[config.mk]
export PLATFORM = ihp-sg13g2
export DESIGN_NAME = adder_share_arbiter
export DESIGN_NICKNAME = d
export VERILOG_FILES = /design/src/rtl/adder_share_arbiter.sv
export SDC_FILE = /design/constraint.sdc
export NUM_CORES = 1
export LEC_CHECK = 0
export ABC_CLOCK_PERIOD_IN_PS = 1400
export BUFFER_PORTS_ARGS = -buffer_cell sg13g2_buf_2
export CAP_MARGIN = 20
export CORE_MARGIN = 20
export CORE_UTILIZATION = 35
export CTS_CLUSTER_SIZE = 5
export DETAILED_ROUTE_END_ITERATION = 10
export GPL_ROUTABILITY_DRIVEN = 0
export PLACE_DENSITY = 0.65
export SLEW_MARGIN = 25
export SYNTH_ARGS = -nofsm -noshare
export SYNTH_HDL_FRONTEND = slang
export SYNTH_SLANG_ARGS = --single-unit
[constraint.sdc]
create_clock -name clk -period 1.4 [get_ports clk]
set_input_delay 0.07 -clock clk [delete_from_list [all_inputs] [get_ports clk]]
set_output_delay 0.07 -clock clk [all_outputs]
set_load 0.005 [all_outputs]
[src/rtl/adder_share_arbiter.sv]
// adder_share_arbiter: round-robin arbiter that time-shares one 8-bit
// Sklansky prefix adder among NUM_REQ requesters. Each request passes
// through IDLE (grant + operand capture), ADD (registered sum) and RESP
// (result held until the consumer accepts it).
// Optional build macro ADDER_ARB_SAT_EN: saturate the sum to 8'hFF on
// carry-out and expose the carry as rsp_ovf.

module sklansky_adder8 (
  input  logic [7:0] a,
  input  logic [7:0] b,
  output logic [7:0] sum
);

  // Parallel-prefix carry network, no carry-in. Level k merges every node
  // whose bit k is set with the last node of the lower half of its
  // 2^(k+1) block, giving log2(8)=3 levels with fan-out doubling per level.
  function automatic logic [7:0] prefix_add(input logic [7:0] x, input logic [7:0] y);
    logic [7:0] p;
    logic [7:0] g;
    logic [7:0] gg;
    logic [7:0] pp;
    logic [7:0] gn;
    logic [7:0] pn;
    logic [7:0] s;
    int         j;
    p  = x ^ y;
    g  = x & y;
    gg = g;
    pp = p;
    for (int k = 0; k < 3; k++) begin
      gn = gg;
      pn = pp;
      for (int i = 0; i < 8; i++) begin
        if (((i >> k) & 1) == 1) begin
          j     = ((i >> k) << k) - 1;
          gn[i] = gg[i] | (pp[i] & gg[j]);
          pn[i] = pp[i] & pp[j];
        end
      end
      gg = gn;
      pp = pn;
    end
    s[0] = p[0];
    for (int i = 1; i < 8; i++) begin
      s[i] = p[i] ^ gg[i-1];
    end
    return s;
  endfunction

  // Pure combinational sum of the two operands
  always_comb begin
    sum = prefix_add(a, b);
  end

endmodule

module adder_share_arbiter #(
  parameter int NUM_REQ = 4,
  parameter int ID_W    = 2
) (
  input  logic                 clk,
  input  logic                 rst,
  input  logic [NUM_REQ-1:0]   req_valid,
  input  logic [8*NUM_REQ-1:0] req_a,
  input  logic [8*NUM_REQ-1:0] req_b,
  output logic [NUM_REQ-1:0]   req_ready,
  output logic                 rsp_valid,
  input  logic                 rsp_ready,
  output logic [7:0]           rsp_sum,
  output logic [ID_W-1:0]      rsp_id,
  output logic                 busy
`ifdef ADDER_ARB_SAT_EN
  ,
  output logic                 rsp_ovf
`endif
);

  typedef enum logic [1:0] {
    IDLE = 2'd0,
    ADD  = 2'd1,
    RESP = 2'd2
  } state_t;

  state_t          state;
  logic [ID_W-1:0] rr_ptr;
  logic [ID_W-1:0] id_q;
  logic [7:0]      a_q;
  logic [7:0]      b_q;
  logic [7:0]      sum_w;
  logic [ID_W-1:0] winner;
  logic [ID_W:0]   cand;
  logic            any_valid;

  assign any_valid = |req_valid;
  assign busy      = (state != IDLE);

  // The one shared adder, always fed from the captured operand registers
  sklansky_adder8 u_adder (
    .a   (a_q),
    .b   (b_q),
    .sum (sum_w)
  );

  // Round-robin search from rr_ptr upward with wrap; scanning offsets from
  // the far end down lets the closest valid requester overwrite the others.
  always_comb begin
    winner = '0;
    cand   = '0;
    for (int k = NUM_REQ - 1; k >= 0; k--) begin
      cand = {1'b0, rr_ptr} + (ID_W+1)'(k);
      if (cand >= (ID_W+1)'(NUM_REQ)) begin
        cand = cand - (ID_W+1)'(NUM_REQ);
      end
      if (req_valid[cand[ID_W-1:0]]) begin
        winner = cand[ID_W-1:0];
      end
    end
  end

  // One-hot grant only while idle; reset gates it off immediately and
  // rsp_ready never reaches this path.
  always_comb begin
    req_ready = '0;
    if ((state == IDLE) && !rst && any_valid) begin
      req_ready[winner] = 1'b1;
    end
  end

`ifdef ADDER_ARB_SAT_EN
  logic sat_carry;
  assign sat_carry = (a_q[7] & b_q[7]) | ((a_q[7] ^ b_q[7]) & ~sum_w[7]);
`endif

  // Arbiter FSM: capture winner's operands, register the sum, hold the
  // response until accepted, then rotate priority past the served requester.
  always_ff @(posedge clk or posedge rst) begin
    if (rst) begin
      state     <= IDLE;
      rr_ptr    <= '0;
      id_q      <= '0;
      a_q       <= '0;
      b_q       <= '0;
      rsp_valid <= 1'b0;
      rsp_sum   <= '0;
      rsp_id    <= '0;
`ifdef ADDER_ARB_SAT_EN
      rsp_ovf   <= 1'b0;
`endif
    end else begin
      case (state)
        IDLE: begin
          if (any_valid) begin
            a_q   <= req_a[{winner, 3'b000} +: 8];
            b_q   <= req_b[{winner, 3'b000} +: 8];
            id_q  <= winner;
            state <= ADD;
          end
        end
        ADD: begin
`ifdef ADDER_ARB_SAT_EN
          rsp_sum <= sat_carry ? 8'hFF : sum_w;
          rsp_ovf <= sat_carry;
`else
          rsp_sum <= sum_w;
`endif
          rsp_id    <= id_q;
          rsp_valid <= 1'b1;
          state     <= RESP;
        end
        RESP: begin
          if (rsp_ready) begin
            rsp_valid <= 1'b0;
            rr_ptr    <= (id_q == ID_W'(NUM_REQ - 1)) ? '0 : id_q + 1'b1;
            state     <= IDLE;
          end
        end
        default: begin
          state <= IDLE;
        end
      endcase
    end
  end

endmodule
======== Word level (Yosys, flattened, before mapping) ========
Cells that the tools add are included.
operators by class
  bitwise logic cells ..................... 30
  $lt $le $gt $ge ......................... 10
  reduce and logical (&&, ||, !) cells .... 12
  shifts and indexed selects .............. 2
  mux-type cells .......................... 25
  eq/ne operators ......................... 5
  add/subtract/negate cells ............... 8
operators with widths
  operator                                                                       count
  32-bit by 6-bit indexed part select with 8-bit output                          2
  2-bit two-way mux                                                              11
  2-bit by 3-bit less-than comparator with 1-bit output (second input constant)  5
  1-bit AND                                                                      12
  3-bit >= comparator (second input constant)                                    3
  1-bit OR                                                                       9
  1-bit binary-select mux with 2-bit select                                      4
  2-bit AND reduction                                                            4
  2-bit by 1-bit subtractor with 2-bit output (second input constant)            4
  8-bit XOR                                                                      1
  7-bit AND                                                                      1
  1-bit XOR                                                                      7
  2-bit by 2-bit adder with 3-bit output (second input constant)                 2
  1-bit two-way mux                                                              6
  2-bit case mux with 3 select lines                                             1
  2-bit equality test (second input constant)                                    2
  4-bit two-way mux                                                              1
  2-bit != test (second input constant)                                          2
  2-bit nonzero test                                                             2
  4-bit OR reduction                                                             1
  2-bit by 1-bit adder with 3-bit output (second input constant)                 1
  2-bit by 3-bit >= comparator with 1-bit output (second input constant)         1
  1-bit logical AND                                                              3
  2-bit by 1-bit adder with 2-bit output (second input constant)                 1
  6 further kinds                                                                6
word-level totals
  logic and storage cells ................. 100
  flip-flop bits (word level) ............. 33

======== Depth between registers and ports, before layout ========
Gate-level depths: netlist of run 1.
  depth in word-level cells ............... 14
  depth in mapped cells ................... 8
  gate-level depth less buffers ........... 6

======== Modules after synthesis ========
From an unflattened synthesis of run 1, not the netlist that was laid out.
second synthesis, totals
  cell total of the unflattened synthesis .. 309
  area total of the unflattened synthesis .. 4512.4 µm²
modules (own cells, without submodules)
  module               cells an instance  area an instance (µm²)  instances
  adder_share_arbiter  254                3922.7                  1
  sklansky_adder8      55                 589.6                   1

======== Worst setup path before layout of run 1 ========
OpenSTA, ideal clock, no wires.
  path kind ............................... flip-flop to flip-flop
  start ................................... register rr_ptr[1]
  end ..................................... register a_q[6]
  cell stages (with the launch flop) ...... 8
  path slack .............................. 0.242 ns
  arrival ................................. 1.036 ns
  period minus slack after synthesis ...... 1.158 ns
  path buffers ............................ 1
  cells stage by stage .................... dfrbpq_1 -> a21oi_1 -> o21ai_1 -> nand2_1 -> o21ai_1 -> buf_2 -> mux4_1 -> mux2_1
between the ends
  longest elaborated chain between the ends .. 10
RTL lines
  element                                                                             line      source
  start, declared                                                                     85        logic [ID_W-1:0] rr_ptr;
  start signal, assigned                                                              173       rr_ptr <= (id_q == ID_W'(NUM_REQ - 1)) ? '0 : id_q + 1'b1;
  2-bit by 2-bit adder with 3-bit output                                              110       cand = {1'b0, rr_ptr} + (ID_W+1)'(k);
  3-bit >= comparator or 2-bit by 1-bit subtractor with 2-bit output (tied branches)  111, 112
  2-bit two-way mux                                                                   111       if (cand >= (ID_W+1)'(NUM_REQ)) begin
  1-bit binary-select mux with 2-bit select                                           114       if (req_valid[cand[ID_W-1:0]]) begin
  1-bit two-way mux (implied by the code)                                             114
  2-bit two-way mux (3 in a row)                                                      114
  2-bit two-way mux *                                                                 114
  32-bit by 6-bit indexed part select with 8-bit output *                             153       a_q <= req_a[{winner, 3'b000} +: 8];
  end signal, assigned                                                                153
  end, declared                                                                       87        logic [7:0] a_q;
Mark *: on every way between the ends. The rest lies on a longest branch, timed or not. The select of a mux whose other input is x is not followed.
A chain may end at the register's enable or synchronous reset.

======== Final worst setup path of run 1 ========
  start ................................... register rr_ptr[0]
  end ..................................... register b_q[0]
between the ends
  longest elaborated chain between the ends .. 10
RTL lines
  element                                                                             line      source
  2-bit by 2-bit adder with 3-bit output                                              110
  3-bit >= comparator or 2-bit by 1-bit subtractor with 2-bit output (tied branches)  111, 112
  2-bit two-way mux                                                                   111
  1-bit binary-select mux with 2-bit select                                           114
  1-bit two-way mux (implied by the code)                                             114
  2-bit two-way mux (3 in a row)                                                      114
  2-bit two-way mux *                                                                 114
  32-bit by 6-bit indexed part select with 8-bit output *                             154       b_q <= req_b[{winner, 3'b000} +: 8];
  end signal, assigned                                                                154
  end, declared                                                                       88        logic [7:0] b_q;
Marks and branches as above.

==> metrics.md, run 1 <==
| Metric | Value |
|---|---|
| Status | `complete, no violations` |
| Critical path arrival | `between 1 and 1.5 ns` |
| Pwr/cell area | `1014 mW/mm²` |
| Tcrit/Tclk final | `between 90% and 100%` |
| Slew Limit Fails | `0` |
| DR vias | `1682` |
| CTS tree | `done` |
| CTS buffer count | `9` |
| Final hold viol count | `0` |
| Cell Area, Synth | `roughly 0.0037 mm²` |
| Root Driver | `buf_4` |
| First-pass GRT wire length | `11920 µm` |
| Placed Area | `~0.0045 mm²` |
| Final wirelength | `around 8000 µm` |
| Wl on Metal2 | `approximately 4500 µm` |
| # clock sinks | `33` |
| Post-synthesis register bit count | `33` |
| Boundary pin count | `between 80 and 90` |
| Core Footprint | `0.01005 mm²` |
| Maximum clock insertion buffer count | `2` |
| Metal3 wire len | `around 3400 µm` |
| P&R area growth vs syn | `27.97%` |
| Unrepaired setup endpoints after global routing | `false` |
| Ranking of synthesized cells by area | `dfrbpq_1, mux4_1, mux2_1` |
| Minimum clock period | `about 1.3 ns` |
| H-Tree Depth | `3` |
| Mapped Nets | `between 200 and 300` |
| Clock Skew | `0.005158 ns` |
| 1st-pass router iterations | `4` |
| CP Capture Type | `flop` |
| Share of layout cells above drive strength 1 | `36.73%` |
| Fill count | `slightly above 600` |
| Min-delay worst type | `input pin to flop` |
| Final instance area | `0.004707 mm²` |
| Fraction of the yosys area taken by sequential cells | `43.96%` |
| Max-fanout violation count | `0` |
| Count of cell types in the netlist | `33` |
| Routed wl Metal4 | `around 110 µm` |
| CP startpoint kind | `flop` |
| Commonest cells after routing, fill and taps aside | `buf_2, dfrbpq_1, nand2_1` |
| Top-area cell type share of the netlist area | `43.96%` |
| HPWL Detailed | `about 6700 µm` |
| Synth Instances | `180` |
| Post-synthesis average cell area | `20.43 µm²` |
| Initial core utilization | `36.60%` |
| Commonest non-fill, non-tap cell in the layout | `buf_2` |
| Worst hold path endpoint | `b_q[1]` |
| Std cell rows | `26` |
| Setup TNS | `0 ns` |
| Die footprint | `between 0.02 and 0.025 mm²` |
| Max-cap check violation count | `0` |
| Worst VDD drop | `6.676 mV` |
| Fin nets | `360` |
| Min-delay src | `req_b[17]` |
| Largest area contributor in the netlist | `dfrbpq_1` |
| Gr usage total | `about 5.5%` |
| Antenna diodes | `0` |
| Port buffer count | `86` |
| Post-route insts no fill | `about 300` |
| Final Setup Violations | `0` |
| FMAX | `787.2 MHz` |
| Slew headroom | `around nine tenths` |
| Placed cell count | `roughly 270` |
| Drc violations | `0` |
| CTS clk-pin slew, worst paths | `0.04 ns` |
| # Taps | `0` |
| Vias in the first global route | `1813` |
| Required time of the critical path | `about 1.5 ns` |
| Hold Worst Slack | `0.1907 ns` |
| Reg2reg end | `b_q[0]` |
| Flop2flop setup slack | `0.13 ns` |
| Pin count of the biggest net entering global routing | `9` |
| Synth Flop Type | `dfrbpq_1` |
| Grt ovf | `0` |
| Initial antenna violation count | `0` |
| CP Class | `flop to flop` |
| Antenna-violating nets left | `0` |
| Crit-path max FO | `8` |
| DR WL/cell | `27.30 µm` |
| Clock latency on the worst-skew pair | `roughly 0.22 ns` |
| Ys Warns | `1` |
| RR Startpoint | `rr_ptr[0]` |
| Chip Width | `142.5 µm` |
| Actual slew at the worst max-slew pin | `around 0.24 ns` |
| Iter 0 DRT Violations | `75` |
| DR vias/cell | `5.721` |
| Die height | `142.5 µm` |
| Worst-case reg-to-reg path depth | `7` |
| Cells on Worst Hold Path | `3` |
| Pleak | `~360 nW` |
## where the power goes
part	total, W	switching, W	internal (W)
sequential	0.00222	0.000262	0.00195
combinational	0.00208	0.000853	0.00123
clock	0.000480	0.000229	0.000250
## synth_stat cells, types with 5 or more instances
cell       n
nor2_1     7
dfrbpq_1  33
mux2_1    17
inv_1      6
xnor2_1   11
o21ai_1   18
nor2b_1    5
mux4_1    16
nand2_1   19
## repair_timing
| item | in CTS | in global routing |
|---|---|---|
| resized for setup | 0 | 2 |
| endpoints found under the setup margin | 0 | 4 |
| setup buffers | 0 | 3 |
| hold buffers | 1 | 0 |
| endpoints found under the hold margin | 1 | 0 |
## worst max path at each step
| stage | startpoint | endpoint | slack, ns | depth (start not counted) |
|---|---|---|---|---|
| 6_report | rr_ptr[0] | b_q[0] | 0.13 | 7 |
| 5_1_grt | rr_ptr[1] | req_ready[1] | 0.02 | 8 |
| 4_1_cts | b_q[0] | rsp_sum[7] | 0.04 | 6 |
| 3_5_place_dp | b_q[0] | rsp_sum[7] | 0.06 | 6 |
| 3_3_place_gp | b_q[0] | rsp_sum[7] | 0.08 | 6 |
| 2_1_floorplan | rr_ptr[1] | a_q[6] | 0.24 | 7 |
## worst max-delay path, cell delays in order, from the launching register on
cell      delay, ns
dfrbpq_1       0.20
inv_1          0.06
a22oi_1        0.08
a21o_1         0.13
o21ai_1        0.07
buf_2          0.22
mux4_1         0.26
mux2_2         0.13
## area by class of cell
type                    count  area (µm²)  area share (%)
clock inverters             7       38.10          0.8096
inverters                   7       39.92          0.8481
multi-input cells         131        1918           40.75
repair buffers            107       963.4           20.47
flip-flops and latches     33        1617           34.35
clock buffers               9       130.6           2.776
## flip-flops by register name (all words and copies together), names as in the netlist
register   flops
a_q            8
b_q            8
rsp_sum        8
id_q           2
rr_ptr         2
rsp_id         2
state          2
rsp_valid      1
## routing by layer
metal / vias up / track usage (%) / part of all wire (%)
Metal1: 930 / - / -
Metal2: 718 / 13.95 / 56
Metal3: 30 / 8.516 / 42
Metal4: 4 / 0 / 1.4
Metal5: - / 0 / 0.32
## metrics by stage
step           setup WS [ns]  util, %  power (W)
6_report              0.1296    46.84   0.004774
4_1_cts              0.04359    46.53   0.004791
2_1_floorplan         0.2416        -   0.003814
5_1_grt              0.02421    46.84   0.005083
3_5_place_dp         0.05761    44.69   0.004288
3_3_place_gp         0.07975    44.69   0.004250
## kinds of logic (layout without fill, tap and decap cells)
group / count (synthesis) / after routing / synth area share (%)
AO/OA/AOI/OAI: 29 / 29 / 7.892
XOR/XNOR: 14 / 14 / 5.526
buffers and inverters: 16 / 130 / 3.897
flip-flops: 33 / 33 / 43.96
multiplexers: 34 / 34 / 25.51
AND/OR/NAND/NOR: 54 / 54 / 13.22
(Power assumes the default switching activity.)
==> run 2, diff against run 1 <==
--- a/config.mk
+++ b/config.mk
@@ -5,6 +5,7 @@
 export SDC_FILE = /design/constraint.sdc
 export NUM_CORES = 1
 export LEC_CHECK = 0
+export ABC_AREA = 1
 export ABC_CLOCK_PERIOD_IN_PS = 1400
 export BUFFER_PORTS_ARGS = -buffer_cell sg13g2_buf_2
 export CAP_MARGIN = 20
@@ -13,7 +14,7 @@
 export CTS_CLUSTER_SIZE = 5
 export DETAILED_ROUTE_END_ITERATION = 10
 export GPL_ROUTABILITY_DRIVEN = 0
-export PLACE_DENSITY = 0.65
+export PLACE_DENSITY = 0.64
 export SLEW_MARGIN = 25
 export SYNTH_ARGS = -nofsm -noshare
 export SYNTH_HDL_FRONTEND = slang
==> metrics.md, run 2 <==
| Metric | Value |
|---|---|
| Final hold viol count | `0 (unchanged)` |
| Reg2reg end | `b_q[0]` |
| DR vias/cell | `5.045 (-12%)` |
| CTS buffer count | `9 (unchanged)` |
| DR WL/cell | `21.27 µm (-22%)` |
| Mapped Nets | `363 (+45%)` |
| Min-delay worst type | `input pin to flop` |
| Commonest non-fill, non-tap cell in the layout | `buf_2` |
| Largest area contributor in the netlist | `dfrbpq_1` |
| Std cell rows | `27 (+3.8%)` |
| HPWL Detailed | `7545 µm (+13%)` |
| Antenna-violating nets left | `0 (unchanged)` |
| Min-delay src | `req_b[31]` |
| Fill count | `679 (+10%)` |
| Max-fanout violation count | `0 (unchanged)` |
| Hold Worst Slack | `0.07620 ns (-0.1145 ns)` |
| Required time of the critical path | `1.50 ns (about the same)` |
| Iter 0 DRT Violations | `87 (+16%)` |
| Pin count of the biggest net entering global routing | `9 (unchanged)` |
| Chip Width | `145.8 µm (+2.3%)` |
| Most common cell in the netlist | `nand2_1` |
| # Taps | `0 (unchanged)` |
| RR Startpoint | `rr_ptr[0]` |
| Initial antenna violation count | `0 (unchanged)` |
| Worst hold path endpoint | `b_q[7]` |
| Final Setup Violations | `18 (+18)` |
| Cells on Worst Hold Path | `3 (unchanged)` |
| Registers with the most flip-flops | `a_q (8), b_q (8), rsp_sum (8)` |
| Port buffer count | `86 (unchanged)` |
| Final wirelength | `9061 µm (+13%)` |
| Top-area cell type share of the netlist area | `41.29% (-2.7 points)` |
| CP Class | `flop to flop` |
| Slew Limit Fails | `0 (unchanged)` |
| Crit-path max FO | `8 (unchanged)` |
| CP Capture Type | `flop` |
| Unrepaired setup endpoints after global routing | `true` |
| Synth Instances | `292 (+62%)` |
| Root Driver | `buf_4` |
| H-Tree Depth | `3 (unchanged)` |
| CTS tree | `done` |
| Vias in the first global route | `2335 (+29%)` |
| 1st-pass router iterations | `4 (unchanged)` |
| Fin nets | `492 (+37%)` |
| Post-synthesis register bit count | `33 (unchanged)` |
| Fraction of the yosys area taken by sequential cells | `41.29% (-2.7 points)` |
| Worst-case reg-to-reg path depth | `14 (+7)` |
| Actual slew at the worst max-slew pin | `0.2481 ns (+0.003377 ns)` |
| FMAX | `679.2 MHz (-14%)` |
| Minimum clock period | `1.472 ns (+0.2020 ns)` |
| Drc violations | `0 (unchanged)` |
| # clock sinks | `33 (unchanged)` |
| Post-synth top cells | `nand2_1, a21oi_1, dfrbpq_1, inv_1, nor2_1` |
| CTS clk-pin slew, worst paths | `0.04 ns (about the same)` |
| Status | `complete, but fails checks` |
| Post-route setup slack | `-0.07241 ns (-0.2020 ns)` |
| Share of layout cells above drive strength 1 | `35.45% (-1.3 points)` |
| Antenna diodes | `0 (unchanged)` |
| Gr usage total | `5.797% (+0.35 points)` |
| Count of cell types in the netlist | `26 (-21%)` |
| Core Footprint | `0.01078 mm² (+7.3%)` |
| Commonest cells after routing, fill and taps aside | `buf_2, nand2_1, a21oi_1` |
| Initial core utilization | `36.33% (-0.27 points)` |
| Die height | `145.8 µm (+2.3%)` |
| Maximum clock insertion buffer count | `2 (unchanged)` |
| Ys Warns | `1 (unchanged)` |
| First-pass GRT wire length | `13870 µm (+16%)` |
| Clock latency on the worst-skew pair | `0.22 ns (about the same)` |
| Clock Skew | `0.003239 ns (-0.001919 ns)` |
| Fin util | `48.91% (+2.1 points)` |
| DR vias | `2149 (+28%)` |
| P&R area growth vs syn | `34.62%` |
| Die footprint | `0.02125 mm² (+4.6%)` |
| Violated checks | `setup timing` |
| Ranking of synthesized cells by area | `dfrbpq_1, nand2_1, a21oi_1` |
| Setup TNS | `-0.9186 ns (-0.9186 ns)` |
| Tcrit/Tclk final | `105.2% (+14 points)` |
| Max-cap check violation count | `0 (unchanged)` |
| Boundary pin count | `87 (unchanged)` |
| Slew headroom | `90.10% (-0.13 points)` |
| CP startpoint kind | `flop` |
| Flop2flop setup slack | `-0.07 ns (-0.20 ns)` |
| Grt ovf | `0 (unchanged)` |
| Post-synthesis average cell area | `13.41 µm² (-34%)` |
| Setup WS pre-CTS | `-0.1022 ns (-0.1598 ns)` |
| Cell Area, Synth | `0.003915 mm² (+6.5%)` |
| Critical path arrival | `1.57 ns (+0.20 ns)` |
| Synth Flop Type | `dfrbpq_1` |
## run 2: cell types whose count changed after synthesis, sizes merged, moves of 4 or more
cell | before | now
nand2 | 19 | 76
a21oi | 5 | 46
nor2 | 7 | 31
inv | 7 | 29
mux2 | 18 | 1
mux4 | 16 | 0
nor2b | 5 | 18
nand3 | 1 | 13
o21ai | 18 | 9
xnor2 | 11 | 5
and3 | 1 | 5
nand4 | 4 | 0
or2 | 4 | 0
xor2 | 3 | 7
## run 2: area by class of cell
type                            instances  area [µm²]  share of cell area [%]
Timing Repair Buffer                  127        1265                   23.99
Sequential cell                        33        1618                   30.71
Clock inverter                          7       38.10                  0.7229
Multi-Input combinational cell        221        2048                   38.86
Clock buffer                            9       130.6                   2.478
Inverter                               29       170.6                   3.236
## run 2: cell families (layout without fill, tap and decap cells)
logic type	count (synthesis)	in the layout	share of synthesized area, %
and+or+nand+nor	152	152	31.79
DFF	33	33	41.29
AOI/OAI and AO/OA	56	56	13.99
muxes	1	1	0.4634
xor gates and xnor gates	12	12	4.449
buffers and inverters	38	172	8.017
## run 2: per-layer routing
layer	vias to the layer above	wire length (µm)	track usage (%)	share of wire (%)
Metal4	0	33	0	0.36
Metal1	1222	-	-	-
Metal5	-	0	0	0
Metal3	10	4635	10.54	51
Metal2	917	4393	12.88	48
## run 2: repair_timing
action,in CTS,in global routing
setup endpoints to repair,20,21
setup buffers,7,3
pin swaps,16,11
resized for setup,16,14
endpoints found under the hold margin,1,0
hold buffers,1,0
## run 2: worst max path at each step
stage | start | depth (start not counted) | end
2_1_floorplan | rr_ptr[0] | 12 | b_q[5]
3_3_place_gp | rr_ptr[0] | 14 | b_q[1]
3_5_place_dp | rr_ptr[0] | 14 | b_q[1]
4_1_cts | rr_ptr[0] | 14 | b_q[0]
5_1_grt | rr_ptr[0] | 14 | b_q[0]
6_report | rr_ptr[0] | 14 | b_q[0]
## run 2: metrics by stage
step	instances	instance area, µm²
floorplan	292	3915
global placement	399	4846
detailed placement	399	4846
CTS	423	5196
global route	426	5271
finish	426	5271
## run 2: critical path: stages (launching register included)
cell	delay, ns
dfrbpq_2	0.19
buf_8	0.08
o21ai_1	0.13
nand2_1	0.10
o21ai_1	0.06
nand3_1	0.11
a21oi_2	0.12
buf_2	0.11
nor2_2	0.05
buf_8	0.09
buf_16	0.07
nand2_2	0.03
nand3_1	0.08
nor2b_1	0.08
a21oi_1	0.04
Power of run 2 is left out: the tool's default activity adds up to more than one toggle a clock period on the data nets, which glitch-free logic cannot reach.
==> run 3, diff against run 2 <==
--- a/config.mk
+++ b/config.mk
@@ -14,8 +14,9 @@
 export CTS_CLUSTER_SIZE = 5
 export DETAILED_ROUTE_END_ITERATION = 10
 export GPL_ROUTABILITY_DRIVEN = 0
-export PLACE_DENSITY = 0.64
+export PLACE_DENSITY = 0.63
 export SLEW_MARGIN = 25
 export SYNTH_ARGS = -nofsm -noshare
 export SYNTH_HDL_FRONTEND = slang
+export SYNTH_HIERARCHICAL = 1
 export SYNTH_SLANG_ARGS = --single-unit
==> metrics.md, run 3 <==
| Metric | Value |
|---|---|
| Status | `complete, but fails checks` |
| Violated checks | `setup timing` |
| Post-synthesis register bit count | `33 (unchanged)` |
| Cell Area, Synth | `0.004197 mm² (+7.2%)` |
| Slowest stage cell, crit path | `dfrbpq_2` |
| Cells on Worst Hold Path | `4 (+1)` |
| Sequential cell area | `0.001618 mm² (unchanged)` |
| Placed cell count | `431 (+8.0%)` |
| Highest metal used | `Metal4` |
| DR vias/cell | `5.334 (+5.7%)` |
| DR WL/cell | `23.20 µm (+9.1%)` |
| Largest area contributor in the netlist | `dfrbpq_1` |
| CP Class | `flop to output port` |
| Post-route setup slack | `-0.1507 ns (-0.07830 ns)` |
| Max-cap check violation count | `0 (unchanged)` |
| Initial core utilization | `36.39% (+0.061 points)` |
| Iter 0 DRT Violations | `185 (+110%)` |
| Most used cell, CP | `nand2_2` |
| Slew headroom | `86.81% (-3.3 points)` |
| Std cell rows | `28 (+3.7%)` |
| Fin nets | `533 (+8.3%)` |
| Setup WS pre-CTS | `-0.09876 ns (+0.003401 ns)` |
| Max-fanout violation count | `0 (unchanged)` |
| Footprint of the multi-input gates | `0.002451 mm² (+20%)` |
| HPWL Detailed | `8628 µm (+14%)` |
| Crit-path max FO | `8 (unchanged)` |
| Registers with the most flip-flops | `a_q (8), b_q (8), rsp_sum (8)` |
| Top-area cell type share of the netlist area | `38.52% (-2.8 points)` |
| Vias in the first global route | `2678 (+15%)` |
| Placed Area | `0.005333 mm² (+10%)` |
| Post-route insts no fill | `467 (+9.6%)` |
| Boundary pin count | `87 (unchanged)` |
| CP max stage delay | `0.20 ns (about the same)` |
| Core Footprint | `0.01153 mm² (+7.0%)` |
| H-Tree Depth | `3 (unchanged)` |
| Root Driver | `buf_4` |
| CTS tree | `done` |
| Clock Skew | `0.004564 ns (+0.001325 ns)` |
| 1st-pass router iterations | `4 (unchanged)` |
| Final wirelength | `10840 µm (+20%)` |
| Flop2flop setup slack | `-0.11 ns (-0.04 ns)` |
| Min-delay worst type | `input pin to flop` |
| Synth Flop Type | `dfrbpq_1` |
| Wl on Metal2 | `5608 µm (+28%)` |
| Routed wl Metal4 | `245 µm (+640%)` |
| Grt ovf | `0 (unchanged)` |
| CP Capture Type | `output port` |
| Maximum clock insertion buffer count | `2 (unchanged)` |
| Pin count of the biggest net entering global routing | `9 (unchanged)` |
| Commonest non-fill, non-tap cell in the layout | `buf_2` |
| Antenna-violating nets left | `0 (unchanged)` |
| Synth Instances | `309 (+5.8%)` |
| Post-synth top cells | `nand3_1, nand2_1, nor2b_1, dfrbpq_1, nand2b_1` |
| CTS clk-pin slew, worst paths | `0.04 ns (about the same)` |
| Port buffer count | `86 (unchanged)` |
| Ranking of synthesized cells by area | `dfrbpq_1, nand3_1, nor2b_1` |
| Actual slew at the worst max-slew pin | `0.3307 ns (+0.08255 ns)` |
| Commonest cells after routing, fill and taps aside | `buf_2, nand3_1, buf_1` |
| Minimum clock period | `1.551 ns (+0.07830 ns)` |
| Worst hold path endpoint | `state[1]` |
| # clock sinks | `33 (unchanged)` |
| RR Startpoint | `rr_ptr[0]` |
| Clock latency on the worst-skew pair | `0.22 ns (about the same)` |
| DR vias | `2491 (+16%)` |
| Reg2reg end | `a_q[2]` |
| CP startpoint kind | `flop` |
| Critical path arrival | `1.48 ns (-0.09 ns)` |
| Share of layout cells above drive strength 1 | `35.76% (+0.31 points)` |
| Gr usage total | `6.622% (+0.82 points)` |
| Count of cell types in the netlist | `21 (-19%)` |
| Most common cell in the netlist | `nand3_1` |
| Initial antenna violation count | `0 (unchanged)` |
| Chip Width | `149.5 µm (+2.6%)` |
| CTS buffer count | `9 (unchanged)` |
| Hold-fix buffers, CTS | `0 (-1)` |
| # Taps | `0 (unchanged)` |
| Min-delay src | `rsp_ready` |
| Drc violations | `0 (unchanged)` |
| Crit path cell chain | `buf_8 -> inv_8 -> nand2_2 -> nand3_1 -> nand2_2 -> nand3_1 -> nand2_1 -> nand2_2 -> nand2_2 -> nand2_2 -> buf_8 -> buf_8 -> nor4_2 -> buf_2` |
| Die height | `149.5 µm (+2.6%)` |
| Die footprint | `0.02235 mm² (+5.2%)` |
| Antenna diodes | `0 (unchanged)` |
| Fraction of the yosys area taken by sequential cells | `38.52% (-2.8 points)` |
| Worst-case reg-to-reg path depth | `16 (+2)` |
| Fin util | `51.20% (+2.3 points)` |
| Final hold viol count | `0 (unchanged)` |
| Required time of the critical path | `1.33 ns (-0.17 ns)` |
| FMAX | `644.9 MHz (-5.0%)` |
| P&R area growth vs syn | `40.68%` |
| First-pass GRT wire length | `16450 µm (+19%)` |
| Post-synthesis average cell area | `13.58 µm² (+1.3%)` |
| Metal3 wire len | `4982 µm (+7.5%)` |
| Unrepaired setup endpoints after global routing | `true` |
| Fill count | `698 (+2.8%)` |
| Final instance area | `0.005904 mm² (+12%)` |
| Slew Limit Fails | `0 (unchanged)` |
| Ys Warns | `4 (+3)` |
| Final Setup Violations | `20 (+2)` |
| Tcrit/Tclk final | `110.8% (+5.6 points)` |
| Mapped Nets | `380 (+4.7%)` |
[run 3: changes by cell type after synthesis, moves of 11 or more]
cell and change:
a21oi_1 -23, nand2_2 +12, nor2_1 -14, nand2_1 -32, nand2b_1 +16, inv_1 -11
nand3_1 +49, nor2b_1 +20
[run 3: area by class of cell]
type / count / area share (%)
clock inverters: 7 / 0.6454
flip-flops and latches: 33 / 27.41
repair buffers: 156 / 26.37
clock buffers: 9 / 2.213
multi-input cells: 245 / 41.52
inverters: 17 / 1.844
[run 3: logic make-up after synthesis]
logic type,after synthesis,synth area share [%]
mux,9,3.891
compound gates,23,5.058
xor+xnor,16,5.534
buf+inv,31,5.534
flops,33,38.52
simple gates,197,41.46
[run 3: timing repair]
item                                   CTS  global route
endpoints found under the hold margin    0             0
resized for setup                       18            24
setup endpoints to repair               20            21
setup buffers                           13             8
gates cloned                             0             0
pin swaps                                9            11
[run 3: critical path, delay by kind of cell (launching register included)]
family / cells / cell delay, ns
simple gates: 9 / 0.65
buf+inv: 5 / 0.40
flops: 1 / 0.20
[run 3: how the worst max path moves through the flow]
stage	slack, ns	cells past startpoint	startpoint	to
detailed placement	-0.1	16	rr_ptr[0]	a_q[7]
global route	-0.26	13	rr_ptr[0]	req_ready[2]
finish	-0.15	14	rr_ptr[0]	req_ready[2]
CTS	-0.11	12	rr_ptr[0]	req_ready[2]
global placement	-0.07	16	rr_ptr[0]	a_q[1]
floorplan	0.11	14	rr_ptr[0]	a_q[3]
[run 3: metal layers]
| metal | global-route usage [%] | up-vias |
|---|---|---|
| Metal3 | 10.98 | 42 |
| Metal5 | 0 | - |
| Metal1 | - | 1351 |
| Metal4 | 0 | 0 |
| Metal2 | 16.09 | 1098 |
[run 3: metrics by stage]
| step | hold slack (ns) | setup TNS, ns |
|---|---|---|
| 3_5_place_dp | 0.2869 | -0.9122 |
| 3_3_place_gp | 0.2788 | -0.3094 |
| 2_1_floorplan | 0.1688 | 0 |
| 4_1_cts | 0.05536 | -1.842 |
| 6_report | 0.05979 | -2.037 |
| 5_1_grt | 0.04932 | -4.293 |
Power of run 3 is left out for the same reason.
